--- config.mk ---
export PLATFORM = asap7
export DESIGN_NAME = simple_mac_rx
export DESIGN_NICKNAME = d
export VERILOG_FILES = /design/src/rtl/simple_mac_rx.sv
export SDC_FILE = /design/constraint.sdc
export NUM_CORES = 1
export LEC_CHECK = 0
export CORE_ASPECT_RATIO = 1.75
export CORE_MARGIN = 1
export CORE_UTILIZATION = 40
export CORNER = WC
export CTS_CLUSTER_DIAMETER = 10
export DETAILED_ROUTE_END_ITERATION = 10
export DONT_BUFFER_PORTS = 1
export PLACE_DENSITY = 0.61
export SYNTH_ARGS = -nofsm -noshare
export SYNTH_HDL_FRONTEND = slang
export SYNTH_SLANG_ARGS = --single-unit
--- constraint.sdc ---
# times in ps, capacitances in fF
create_clock -name eth_rxclk -period 833 [get_ports eth_rxclk]
set_input_delay 124.95 -clock eth_rxclk [delete_from_list [all_inputs] [get_ports eth_rxclk]]
set_output_delay 124.95 -clock eth_rxclk [all_outputs]
set_load 2 [all_outputs]
--- src/rtl/simple_mac_rx.sv ---
// -----------------------------------------------------------------------------
// simple_mac_rx
//
// MII receive MAC. Hunts for preamble/SFD and packs nibbles into bytes (low
// nibble first). It checks frame length, MII receive errors, nibble alignment
// and, optionally, the FCS. It emits a byte stream framed by sop/eop/err in
// the PHY rx clock domain.
//
// A short delay line holds back the newest bytes. The byte that turns out to
// be last can then carry eop, and the FCS bytes can be dropped when CRC
// checking is enabled.
//
// Build option:
//   SIMPLE_MAC_RX_CRC_EN  defined     -> CRC-32 check, delay line depth 5,
//                                        FCS stripped from the output.
//                         not defined -> no CRC logic, depth 1,
//                                        FCS delivered as payload.
//
// Parameters:
//   MIN_LEN  minimum frame bytes after SFD incl. FCS (shorter = runt)
//   MAX_LEN  maximum frame bytes after SFD incl. FCS (longer = truncated)
//   STAT_W   width of the saturating good/bad frame counters
//
// Ports:
//   eth_rxclk  in   MII rx clock; every flop uses its rising edge
//   rstn       in   asynchronous active-low reset (released synchronously)
//   eth_rxdv   in   MII receive data valid
//   eth_rxer   in   MII receive error
//   eth_rxd    in   MII receive nibble
//   rx_data    out  received byte
//   rx_valid   out  one-cycle strobe for rx_data; there is no backpressure
//   rx_sop     out  with rx_valid: first byte of the frame
//   rx_eop     out  with rx_valid: last byte of the frame
//   rx_err     out  with rx_eop: the frame is bad
//   stat_good  out  count of frames that ended without error (saturating)
//   stat_bad   out  count of frames that ended with error (saturating)
// -----------------------------------------------------------------------------
module simple_mac_rx #(
   parameter int MIN_LEN = 64,
   parameter int MAX_LEN = 1518,
   parameter int STAT_W  = 16
) (
   input  logic              eth_rxclk,
   input  logic              rstn,
   input  logic              eth_rxdv,
   input  logic              eth_rxer,
   input  logic [3:0]        eth_rxd,
   output logic [7:0]        rx_data,
   output logic              rx_valid,
   output logic              rx_sop,
   output logic              rx_eop,
   output logic              rx_err,
   output logic [STAT_W-1:0] stat_good,
   output logic [STAT_W-1:0] stat_bad
);

`ifdef SIMPLE_MAC_RX_CRC_EN
   localparam int DEPTH = 5;
`else
   localparam int DEPTH = 1;
`endif
   localparam int                CNT_W   = $clog2(DEPTH + 1);
   localparam logic [CNT_W-1:0]  DEPTH_C = CNT_W'(DEPTH);
   localparam logic [15:0]       MIN_C   = 16'(MIN_LEN);
   localparam logic [15:0]       MAX_C   = 16'(MAX_LEN);

   localparam logic [3:0] NIB_PRE = 4'h5;
   localparam logic [3:0] NIB_SFD = 4'hD;

`ifdef SIMPLE_MAC_RX_CRC_EN
   localparam logic [31:0] CRC_POLY    = 32'hEDB88320;
   // Running over data plus its own FCS leaves this constant remainder
   // when the frame is intact.
   localparam logic [31:0] CRC_RESIDUE = 32'hDEBB20E3;
`endif

   typedef enum logic [1:0] {
      IDLE = 2'd0,
      PRE  = 2'd1,
      DATA = 2'd2,
      DROP = 2'd3
   } state_t;

   // ---------------------------------------------------------------------------
   // Reset synchroniser: assertion is immediate, release waits two clock edges.
   // ---------------------------------------------------------------------------
   logic [1:0] rst_sync;
   logic       rst_n_int;

   always_ff @(posedge eth_rxclk or negedge rstn) begin
      if (!rstn) rst_sync <= 2'b00;
      else       rst_sync <= {rst_sync[0], 1'b1};
   end

   assign rst_n_int = rst_sync[1];

   // ---------------------------------------------------------------------------
   // State
   // ---------------------------------------------------------------------------
   state_t            state;
   logic              phase;       // 0: expect low nibble, 1: expect high nibble
   logic [3:0]        low_nib;
   logic [CNT_W-1:0]  line_cnt;    // occupied delay-line entries
   logic [15:0]       byte_cnt;    // bytes after SFD, saturating
   logic              rxer_seen;
   logic              emitted;     // a byte of this frame has already gone out
   logic [7:0]        line [DEPTH];
`ifdef SIMPLE_MAC_RX_CRC_EN
   logic [31:0]       crc;
`endif

   // ---------------------------------------------------------------------------
   // Per-cycle decode
   // ---------------------------------------------------------------------------
   logic       byte_stb;
   logic [7:0] new_byte;
   logic       frame_end;
   logic       line_full;
   logic       over_len;
   logic       fcs_bad;
   logic       frame_bad;
   logic [7:0] oldest;

   assign byte_stb  = (state == DATA) && eth_rxdv && phase;
   assign new_byte  = {eth_rxd, low_nib};
   assign frame_end = (state == DATA) && !eth_rxdv;
   assign line_full = (line_cnt == DEPTH_C);
   // The byte completing now would be number MAX_LEN+1.
   assign over_len  = byte_stb && (byte_cnt == MAX_C);
   assign oldest    = line[DEPTH-1];

`ifdef SIMPLE_MAC_RX_CRC_EN
   assign fcs_bad = (crc != CRC_RESIDUE);
`else
   assign fcs_bad = 1'b0;
`endif

   // phase still high at end of frame means an odd nibble count.
   assign frame_bad = rxer_seen | phase | (byte_cnt < MIN_C) | fcs_bad;

`ifdef SIMPLE_MAC_RX_CRC_EN
   function automatic logic [31:0] crc_byte(input logic [31:0] c,
                                            input logic [7:0]  b);
      logic [31:0] r;
      // NOTE: blocking assignments are correct here; r is a combinational
      // temporary that each loop iteration builds on, not a stored register.
      r = c ^ {24'h0, b};
      for (int i = 0; i < 8; i++) begin
         r = r[0] ? ((r >> 1) ^ CRC_POLY) : (r >> 1);
      end
      return r;
   endfunction
`endif

   function automatic logic [STAT_W-1:0] sat_inc(input logic [STAT_W-1:0] v);
      return (&v) ? v : v + 1'b1;
   endfunction

   // ---------------------------------------------------------------------------
   // Delay line: shifts on every assembled byte, oldest entry at DEPTH-1.
   // NOTE: the byte storage has no reset. line_cnt alone says which entries
   // are meaningful, so clearing it empties the line.
   // ---------------------------------------------------------------------------
   always_ff @(posedge eth_rxclk) begin
      if (byte_stb) begin
         for (int i = DEPTH - 1; i > 0; i--) begin
            line[i] <= line[i-1];
         end
         line[0] <= new_byte;
      end
   end

   // ---------------------------------------------------------------------------
   // Receive FSM, framing outputs and statistics
   // ---------------------------------------------------------------------------
   always_ff @(posedge eth_rxclk or negedge rst_n_int) begin
      if (!rst_n_int) begin
         state     <= IDLE;
         phase     <= 1'b0;
         low_nib   <= 4'h0;
         line_cnt  <= '0;
         byte_cnt  <= 16'h0;
         rxer_seen <= 1'b0;
         emitted   <= 1'b0;
`ifdef SIMPLE_MAC_RX_CRC_EN
         crc       <= 32'hFFFFFFFF;
`endif
         rx_data   <= 8'h00;
         rx_valid  <= 1'b0;
         rx_sop    <= 1'b0;
         rx_eop    <= 1'b0;
         rx_err    <= 1'b0;
         stat_good <= '0;
         stat_bad  <= '0;
      end else begin
         // Framing outputs are single-cycle pulses.
         rx_valid <= 1'b0;
         rx_sop   <= 1'b0;
         rx_eop   <= 1'b0;
         rx_err   <= 1'b0;

         case (state)
            IDLE: begin
               if (eth_rxdv) state <= (eth_rxd == NIB_PRE) ? PRE : DROP;
            end

            PRE: begin
               if (!eth_rxdv) begin
                  state <= IDLE;
               end else if (eth_rxd == NIB_SFD) begin
                  state     <= DATA;
                  phase     <= 1'b0;
                  line_cnt  <= '0;
                  byte_cnt  <= 16'h0;
                  rxer_seen <= 1'b0;
                  emitted   <= 1'b0;
`ifdef SIMPLE_MAC_RX_CRC_EN
                  crc       <= 32'hFFFFFFFF;
`endif
               end else if (eth_rxd != NIB_PRE) begin
                  state <= DROP;
               end
            end

            DATA: begin
               if (frame_end) begin
                  // The oldest entry is the last byte delivered; with CRC
                  // the newer entries are the FCS and are simply dropped.
                  if (line_full) begin
                     rx_data  <= oldest;
                     rx_valid <= 1'b1;
                     rx_sop   <= !emitted;
                     rx_eop   <= 1'b1;
                     rx_err   <= frame_bad;
                     if (frame_bad) stat_bad  <= sat_inc(stat_bad);
                     else           stat_good <= sat_inc(stat_good);
                  end else begin
                     // Too short to deliver anything: count it, stay silent.
                     stat_bad <= sat_inc(stat_bad);
                  end
                  state    <= IDLE;
                  phase    <= 1'b0;
                  line_cnt <= '0;
                  emitted  <= 1'b0;
`ifdef SIMPLE_MAC_RX_CRC_EN
                  crc      <= 32'hFFFFFFFF;
`endif
               end else begin
                  if (eth_rxer) rxer_seen <= 1'b1;

                  if (!phase) begin
                     low_nib <= eth_rxd;
                     phase   <= 1'b1;
                  end else begin
                     phase <= 1'b0;
                     if (over_len) begin
                        // Truncate: close the frame on the oldest held byte
                        // and ignore everything until rxdv drops.
                        rx_data  <= oldest;
                        rx_valid <= 1'b1;
                        rx_sop   <= !emitted;
                        rx_eop   <= 1'b1;
                        rx_err   <= 1'b1;
                        stat_bad <= sat_inc(stat_bad);
                        state    <= DROP;
                        line_cnt <= '0;
                        emitted  <= 1'b0;
`ifdef SIMPLE_MAC_RX_CRC_EN
                        crc      <= 32'hFFFFFFFF;
`endif
                     end else begin
                        if (byte_cnt != 16'hFFFF) byte_cnt <= byte_cnt + 16'h1;
`ifdef SIMPLE_MAC_RX_CRC_EN
                        crc <= crc_byte(crc, new_byte);
`endif
                        if (line_full) begin
                           rx_data  <= oldest;
                           rx_valid <= 1'b1;
                           rx_sop   <= !emitted;
                           emitted  <= 1'b1;
                        end else begin
                           line_cnt <= line_cnt + 1'b1;
                        end
                     end
                  end
               end
            end

            DROP: begin
               if (!eth_rxdv) state <= IDLE;
            end

            default: state <= IDLE;
         endcase
      end
   end

endmodule

==> results.toml, run 1 <==
[outcome]
status = "completed"

[global_route]
grt_first_pass_wirelength_mm = 1.690
grt_use_total = 0.06364
grt_pass1_vias = 3619
globalRouteOverflowTotal = 0
grt_max_degree = 45

[clocking]
clkTransAtPathRegs_ps = 36
cts_root_buf = "BUFx4"
ctsResizeCount = 0
clock_latency_ps = 94
cts_buffer_depth = 2
tritoncts.num_buffers = 9
clock-sinks = 80
cts_tree = "built"
cts_max_level = 3

[critical_path]
r2r-end = "stat_bad[10]"
reg2reg_from = "byte_cnt[5]"
critPathLaunchType = "flop"
required_ps = 894
critPathKind = "reg -> reg"
regToRegSetupSlack_ps = 226
endpoint_kind = "flop"
reg2regPathDepth = 6
cp.arrival_ps = 669
crit_fanout = 14

[run]
max_cap_viol_count = 0

[final_layout]
area_delta_synth_final_pct = 11.73
fillers = 804
antenna_cells = 0
final_common_cell = "INVx1"
layout_common_cells = "INVx1, TIEHIx1, DFFASRHQNx1"
nNetsFinal = 485
layout-drive-gt1-share = 0.1971

[timing]
relSlewSlack = 0.3641
rsz0062_at_grt = "no"
period_share = 0.7289
setup_violations = 0
fmax_mhz = 1647
fin_crit_ps = 607.2
worst_pin_slew_ps = 203.5
tns_ps = 0
fin_skew_ps = 7.688
hold_violations = 0
slew_violations = 0
setup_slack_ps = 225.8

[placement]
hpwl_um = 768.2
io_buffers = 0
gp_congestion = 0.5281
pre_cts_ws_ps = 229.5

[pwr]
seq_power_share = 0.503
ir_drop_mv = 1.019
powerDensity_nw_per_um2 = 3431
total_power_w = 0.0002301
power.internal_w = 0.0001550
switching_share = 0.3237
comb_power_share = 0.221
power.leakage_nw = 575.1
p_switching_w = 0.00007450
pwr-share-clk = 0.276

[route]
wire_per_inst_um = 1.695
drcViolationCount = 0
routed-wl-m4_um = 59
drt_iter0_markers = 94
vias_per_cell = 6.145
wl_m2_um = 343
postRouteAntennaNets = 0
routed_wl_mm = 1.017
vias = 3687
wl_m3_um = 565
dr.pass1.iters = 3
routed.top_layer = "M5"

[yosys]
syn_inst = 409
yosysUniqueCellTypes = 39
syn_area_per_cell_um2 = 0.1468
ys_seq_area_frac = 0.4936
synth-seq-cells = 80
yosysWarningCount = 1
netlist_area_um2 = 60.03

[die]
coreArea_um2 = 147.1
die_w_um = 11.26
die-area_um2 = 205.0
fp-row-count = 59
io_pins = 52
start_util = 0.4081
die_h_um = 18.21

[min_path]
hp-class = "in -> async"
-- worst max path at each step --
stage / cells past startpoint / startpoint / slack (ps) / to
finish: 6 / byte_cnt[5] / 226 / stat_bad[10]
global route: 6 / byte_cnt[5] / 207 / stat_bad[10]
CTS: 6 / byte_cnt[5] / 223 / stat_bad[10]
detailed placement: 6 / byte_cnt[5] / 230 / stat_bad[10]
global placement: 6 / byte_cnt[5] / 237 / stat_bad[10]
floorplan: 8 / byte_cnt[5] / 283 / stat_bad[8]
-- state kept, by name, summed over array words and instances (netlist names) --
name,count
rx_valid,1
low_nib,4
line,8
state,2
rx_eop,1
phase,1
rst_sync,2
stat_bad,16
rx_data,8
line_cnt,1
rxer_seen,1
byte_cnt,16
emitted,1
rx_sop,1
rx_err,1
stat_good,16
-- area by class of cell --
type,instances,area [µm²],share of cell area
multi-input combinational,230,25.06,0.3737
sequential,80,29.63,0.4417
tie,73,3.193,0.04761
inverter,80,3.528,0.05261
clock inverter,3,0.2479,0.003696
timing repair buffer,3,0.2187,0.003261
tap,118,3.441,0.05130
clock buffer,13,1.750,0.02609
-- critical path, stage by stage, from the launching register on --
cell,delay (ps)
DFFASRHQNx1,124
OR3x1,75
OR4x2,81
OR3x1,78
AO221x2,98
OR5x2,97
XNOR2x1,21
-- logic make-up (layout without fill, tap and decap cells) --
| group | Yosys count | after routing | share of synthesized area |
|---|---|---|---|
| and+or+nand+nor | 129 | 129 | 0.2060 |
| other | 1 | 73 | 0.0007287 |
| xor gates and xnor gates | 23 | 23 | 0.06340 |
| buffers and inverters | 98 | 99 | 0.08817 |
| AOI/OAI and AO/OA | 78 | 78 | 0.1482 |
| DFF | 80 | 80 | 0.4936 |
-- routing by layer --
| metal | vias up | track usage |
|---|---|---|
| M1 | 1394 | - |
| M2 | 2117 | 0.1198 |
| M3 | 134 | 0.1466 |
| M4 | 42 | 0.01939 |
| M5 | 0 | 0.02156 |
| M6 | 0 | 0 |
| M7 | - | 0 |
-- power groups by stage --
| stage | Combinational, W | Sequential, W | Clock (W) |
|---|---|---|---|
| 3_3_place_gp | 0.0000508 | 0.000118 | 0 |
| 6_report | 0.0000509 | 0.000116 | 0.0000635 |
| 2_1_floorplan | 0.0000494 | 0.000115 | 0 |
| 3_5_place_dp | 0.0000512 | 0.000118 | 0 |
| 5_1_grt | 0.0000544 | 0.000117 | 0.0000670 |
| 4_1_cts | 0.0000516 | 0.000116 | 0.0000649 |
-- cells in the mapped netlist (all sizes together) --
cell	instances	area share
AO221	2	0.0051
OR3	27	0.039
NOR3	3	0.0080
AND4	8	0.014
AO21	28	0.041
OR2	6	0.0097
OR4	15	0.027
NAND3	1	0.0027
OA31	1	0.0036
TIEHI	1	0.00073
AO211	3	0.012
BUF	18	0.030
AND2	15	0.022
AOI221	1	0.0034
OA21	20	0.034
DFFASRHQN	72	0.45
OAI21	11	0.021
AOI211	1	0.0029
DFFHQN	8	0.039
NOR2	10	0.015
OA211	1	0.0019
INV	80	0.058
AND3	12	0.017
AO31	2	0.0078
XNOR2	23	0.063
AO32	3	0.0058
NAND2	24	0.035
OR5	8	0.016
AOI21	5	0.0097
-- per-stage QoR --
| step | hold WS, ps | cells | utilization | area (µm²) |
|---|---|---|---|---|
| 5_1_grt | 8.046 | 600 | 0.4559 | 67.07 |
| 4_1_cts | 11.58 | 600 | 0.4559 | 67.07 |
| 3_5_place_dp | 68.84 | 583 | 0.4419 | 65.00 |
| 2_1_floorplan | 67.23 | 481 | - | 63.18 |
| 6_report | 14.88 | 600 | 0.4559 | 67.07 |
| 3_3_place_gp | 68.50 | 583 | 0.4419 | 65.00 |
-- repair_timing --
action / in CTS / in global routing
setup buffers: 0 / 0
hold endpoints to repair: 2 / 0
hold buffers: 1 / 0
setup endpoints to repair: 0 / 0
(Power assumes the default switching activity.)
==> run 2, diff against run 1 <==
==> constraint.sdc (replaced) <==
# times in ps, capacitances in fF
create_clock -name eth_rxclk -period 630 [get_ports eth_rxclk]
set_input_delay 94.5 -clock eth_rxclk [delete_from_list [all_inputs] [get_ports eth_rxclk]]
set_output_delay 94.5 -clock eth_rxclk [all_outputs]
set_load 2 [all_outputs]
==> results.toml, run 2 (synthesized netlist as in run 1, its figures left out) <==
[outcome]
status = "completed"

[pwr]
p_switching_w = 0.0001009
seq_power_share = 0.523
power.leakage_nw = 579.2
ir_drop_mv = 1.470
pwr-share-clk = 0.244
powerDensity_nw_per_um2 = 4329
comb_power_share = 0.234
switching_share = 0.3452
total_power_w = 0.0002922
power.internal_w = 0.0001908

[critical_path]
critPathLaunchType = "flop"
reg2regPathDepth = 6
regToRegSetupSlack_ps = 68
required_ps = 691
r2r-end = "stat_bad[10]"
endpoint_kind = "flop"
reg2reg_from = "byte_cnt[6]"
crit_fanout = 14
critPathKind = "reg -> reg"
cp.arrival_ps = 623

[route]
drcViolationCount = 0
postRouteAntennaNets = 0
routed-wl-m4_um = 59
vias_per_cell = 6.044
routed_wl_mm = 1.051
drt_iter0_markers = 86
wl_m2_um = 353
dr.pass1.iters = 2
vias = 3693
wire_per_inst_um = 1.720
wl_m3_um = 584

[timing]
fin_skew_ps = 7.660
period_share = 0.8916
relSlewSlack = 0.2625
setup_violations = 0
worst_pin_slew_ps = 236.0
fmax_mhz = 1780
tns_ps = 0
hold_violations = 0
setup_slack_ps = 68.27
fin_crit_ps = 561.7
rsz0062_at_grt = "no"
slew_violations = 0

[placement]
io_buffers = 0
pre_cts_ws_ps = 74.31
hpwl_um = 787.1
gp_congestion = 0.5271

[clocking]
clock-sinks = 80
clkTransAtPathRegs_ps = 38
cts_tree = "built"
clock_latency_ps = 94
tritoncts.num_buffers = 9
cts_root_buf = "BUFx4"
cts_max_level = 3
cts_buffer_depth = 2

[final_layout]
area_delta_synth_final_pct = 12.46
layout-drive-gt1-share = 0.2150
final_common_cell = "INVx1"
antenna_cells = 0
reg_top3 = "byte_cnt: 16 flops, stat_bad: 16 flops, stat_good: 16 flops"
layout_common_cells = "INVx1, TIEHIx1, DFFASRHQNx1"
nNetsFinal = 496

[min_path]
holdPathStages = 1
hp-class = "in -> reg"
min-delay-start = "eth_rxd[3]"
whs_endpoint = "line[0][7]"

[global_route]
grt_pass1_vias = 3605
grt_first_pass_wirelength_mm = 1.685
globalRouteOverflowTotal = 0
grt_max_degree = 51
grt_use_total = 0.06458

[die]
start_util = 0.4081
die_h_um = 18.21
coreArea_um2 = 147.1
io_pins = 52
fp-row-count = 59
die_w_um = 11.26
die-area_um2 = 205.0

[run]
max_cap_viol_count = 0
[run 2: what timing repair did]
item,CTS,global route
resized for setup,0,0
setup buffers,0,0
hold buffers,3,5
hold endpoints to repair,3,6
[run 2: how the worst max path moves through the flow]
stage                start           end  slack (ps)  cells after the start
2_1_floorplan  byte_cnt[5]   stat_bad[8]          80                      8
3_3_place_gp   byte_cnt[6]  stat_bad[10]          79                      6
3_5_place_dp   byte_cnt[6]  stat_bad[10]          74                      6
4_1_cts        byte_cnt[6]  stat_bad[10]          68                      6
5_1_grt        byte_cnt[8]  stat_bad[10]          56                      6
6_report       byte_cnt[6]  stat_bad[10]          68                      6
[run 2: metal layers]
metal  up-vias  part of all wire  GRT usage
M1        1415                 -          -
M2        2108              0.34     0.1218
M3         126              0.56     0.1497
M4          44             0.056    0.01859
M5           0             0.051    0.02135
M6           0                 0          0
M7           -                 0          0
[run 2: final cells by class]
| cell class | instances | area (µm²) |
|---|---|---|
| repair buffers | 14 | 1.035 |
| flip-flops and latches | 80 | 29.63 |
| multi-input cells | 230 | 25.06 |
| tie cells | 73 | 3.193 |
| well taps | 118 | 3.441 |
| inverters | 80 | 3.528 |
| fillers | 767 | 79.59 |
| clock inverters | 6 | 0.5249 |
| clock buffers | 10 | 1.094 |
[run 2: through the flow]
stage / utilization / instances / instance area, µm² / hold slack [ps]
6_report: 0.4589 / 611 / 67.51 / 5.996
5_1_grt: 0.4589 / 611 / 67.51 / 1.162
4_1_cts: 0.4564 / 606 / 67.14 / 1.112
3_5_place_dp: 0.4439 / 587 / 65.30 / 66.30
3_3_place_gp: 0.4439 / 587 / 65.30 / 66.31
2_1_floorplan: - / 481 / 63.18 / 66.25
[run 2: power groups by stage]
stage / combinational, W / sequential (W) / clock (W)
3_5_place_dp: 0.0000684 / 0.000156 / 0
3_3_place_gp: 0.0000674 / 0.000156 / 0
4_1_cts: 0.0000689 / 0.000153 / 0.0000727
2_1_floorplan: 0.0000652 / 0.000152 / 0
6_report: 0.0000683 / 0.000153 / 0.0000712
5_1_grt: 0.0000728 / 0.000155 / 0.0000759
[run 2: critical path, cell delays in order, from the launching register on]
cell         delay (ps)
DFFASRHQNx1         118
OR3x1                71
OR4x2                80
OR3x1                52
AO221x2              89
OR5x2                97
XNOR2x1              21
==> run 3, diff against run 2 <==
--- a/config.mk
+++ b/config.mk
@@ -7,12 +7,13 @@
 export LEC_CHECK = 0
 export CORE_ASPECT_RATIO = 1.75
 export CORE_MARGIN = 1
-export CORE_UTILIZATION = 40
+export CORE_UTILIZATION = 50
 export CORNER = WC
 export CTS_CLUSTER_DIAMETER = 10
 export DETAILED_ROUTE_END_ITERATION = 10
 export DONT_BUFFER_PORTS = 1
-export PLACE_DENSITY = 0.61
+export PLACE_DENSITY = 0.72
+export SETUP_SLACK_MARGIN = 2.0
 export SYNTH_ARGS = -nofsm -noshare
 export SYNTH_HDL_FRONTEND = slang
 export SYNTH_SLANG_ARGS = --single-unit
==> results.toml, run 3 (synthesized netlist as in run 1, its figures left out) <==
[global_route]
globalRouteOverflowTotal = 0
grt_use_total = 0.07543
grt_max_degree = 53
grt_pass1_vias = 3514
grt_first_pass_wirelength_mm = 1.655

[min_path]
hp-class = "in -> reg"

[clocking]
clock_latency_ps = 94
clock-sinks = 80
cts_tree = "built"
tritoncts.num_buffers = 9
cts_buffer_depth = 2
cts_max_level = 3
cts_hold_buffers = 3
clkTransAtPathRegs_ps = 39
cts_setup_buffers = 0
cts_root_buf = "BUFx4"
ctsResizeCount = 0

[timing]
hold_violations = 0
relSlewSlack = 0.2593
period_share = 0.8884
rsz0062_at_grt = "no"
worst_pin_slew_ps = 237.0
fin_crit_ps = 559.7
slew_violations = 0
setup_slack_ps = 70.32
holdWs_ps = 23.52
fin_skew_ps = 7.514
setup_violations = 0
tns_ps = 0
fmax_mhz = 1787

[placement]
hpwl_um = 755.9
gp_congestion = 0.5328
dp.cells = 575
io_buffers = 0
placed_area_um2 = 64.95
pre_cts_ws_ps = 76.56

[die]
coreArea_um2 = 117.5
io_pins = 52
die_h_um = 16.49
die_w_um = 10.28
fp-row-count = 53
start_util = 0.5111
die-area_um2 = 169.6

[route]
wl_m3_um = 582
vias = 3750
wl_m2_um = 317
routed-wl-m4_um = 68
vias_per_cell = 6.260
routed_wl_mm = 1.018
dr.pass1.iters = 3
postRouteAntennaNets = 0
wire_per_inst_um = 1.699
drt_iter0_markers = 100
drcViolationCount = 0

[critical_path]
endpoint_kind = "flop"
regToRegSetupSlack_ps = 70
critPathKind = "reg -> reg"
critPathLaunchType = "flop"
crit_fanout = 14
cp.arrival_ps = 624
required_ps = 694

[pwr]
powerDensity_nw_per_um2 = 4284
power.leakage_nw = 575.3
ir_drop_mv = 1.221

[final_layout]
layout_common_cells = "INVx1, TIEHIx1, DFFASRHQNx1"
reg_top3 = "byte_cnt: 16 flops, stat_bad: 16 flops, stat_good: 16 flops"
finalInstanceArea_um2 = 67.00
fillers = 627
layout-drive-gt1-share = 0.2150
regArea_um2 = 29.63
final_common_cell = "INVx1"
antenna_cells = 0
stdcell_count = 599
area_delta_synth_final_pct = 11.61
nNetsFinal = 496
multi_input_area_um2 = 25.06

[outcome]
status = "completed"

[run]
max_cap_viol_count = 0
## run 3: changes by cell type in the layout (fill, tap and decap cells not counted), sizes merged
cell  before  now
INV       86   85
BUF       24   25
## run 3: routing by layer
metal  GRT usage  vias to the layer above  part of all wire
M7             0                        -                 0
M6             0                        0                 0
M5       0.02879                        0             0.047
M4       0.01960                       49             0.067
M3        0.1771                      190              0.57
M2        0.1397                     2097              0.31
M1             -                     1414                 -
## run 3: cell type report
cell class / instances / area share
flip-flops and latches: 80 / 0.4422
multi-input cells: 230 / 0.3741
inverters: 80 / 0.05267
tie cells: 73 / 0.04766
well taps: 106 / 0.04614
clock buffers: 11 / 0.01589
repair buffers: 14 / 0.01545
clock inverters: 5 / 0.005876
## run 3: where the power goes
part / total [W] / internal, W / switching [W] / leakage, nW
clock: 0.0000658 / 0.0000254 / 0.0000404 / 22.7
sequential: 0.000153 / 0.000132 / 0.0000201 / 195
combinational: 0.0000684 / 0.0000302 / 0.0000379 / 357
total: 0.000287 / 0.000188 / 0.0000984 / 575
## run 3: per-stage QoR
step / utilization / total power (W)
after global placement: 0.5530 / 0.0002224
after detailed placement: 0.5530 / 0.0002241
final: 0.5704 / 0.0002870
after global routing: 0.5704 / 0.0002978
after CTS: 0.5673 / 0.0002888
after floorplan: - / 0.0002176
## run 3: final timing paths
path                       cells after the start            end         from
max in group asynchronous                      2  stat_good[14]  rst_sync[1]
setup reg to reg                               6   stat_bad[10]  byte_cnt[6]
hold reg to reg                                1    rst_sync[1]  rst_sync[0]
hold / removal                                 2       state[1]     eth_rxdv
setup / recovery                               6   stat_bad[10]  byte_cnt[6]
min in group asynchronous                      3    rst_sync[0]         rstn
## run 3: worst max-delay path: stages (launching register included)
cell	delay [ps]
DFFASRHQNx1	118
OR3x1	71
OR4x2	81
OR3x1	50
AO221x2	89
OR5x2	98
XNOR2x1	20
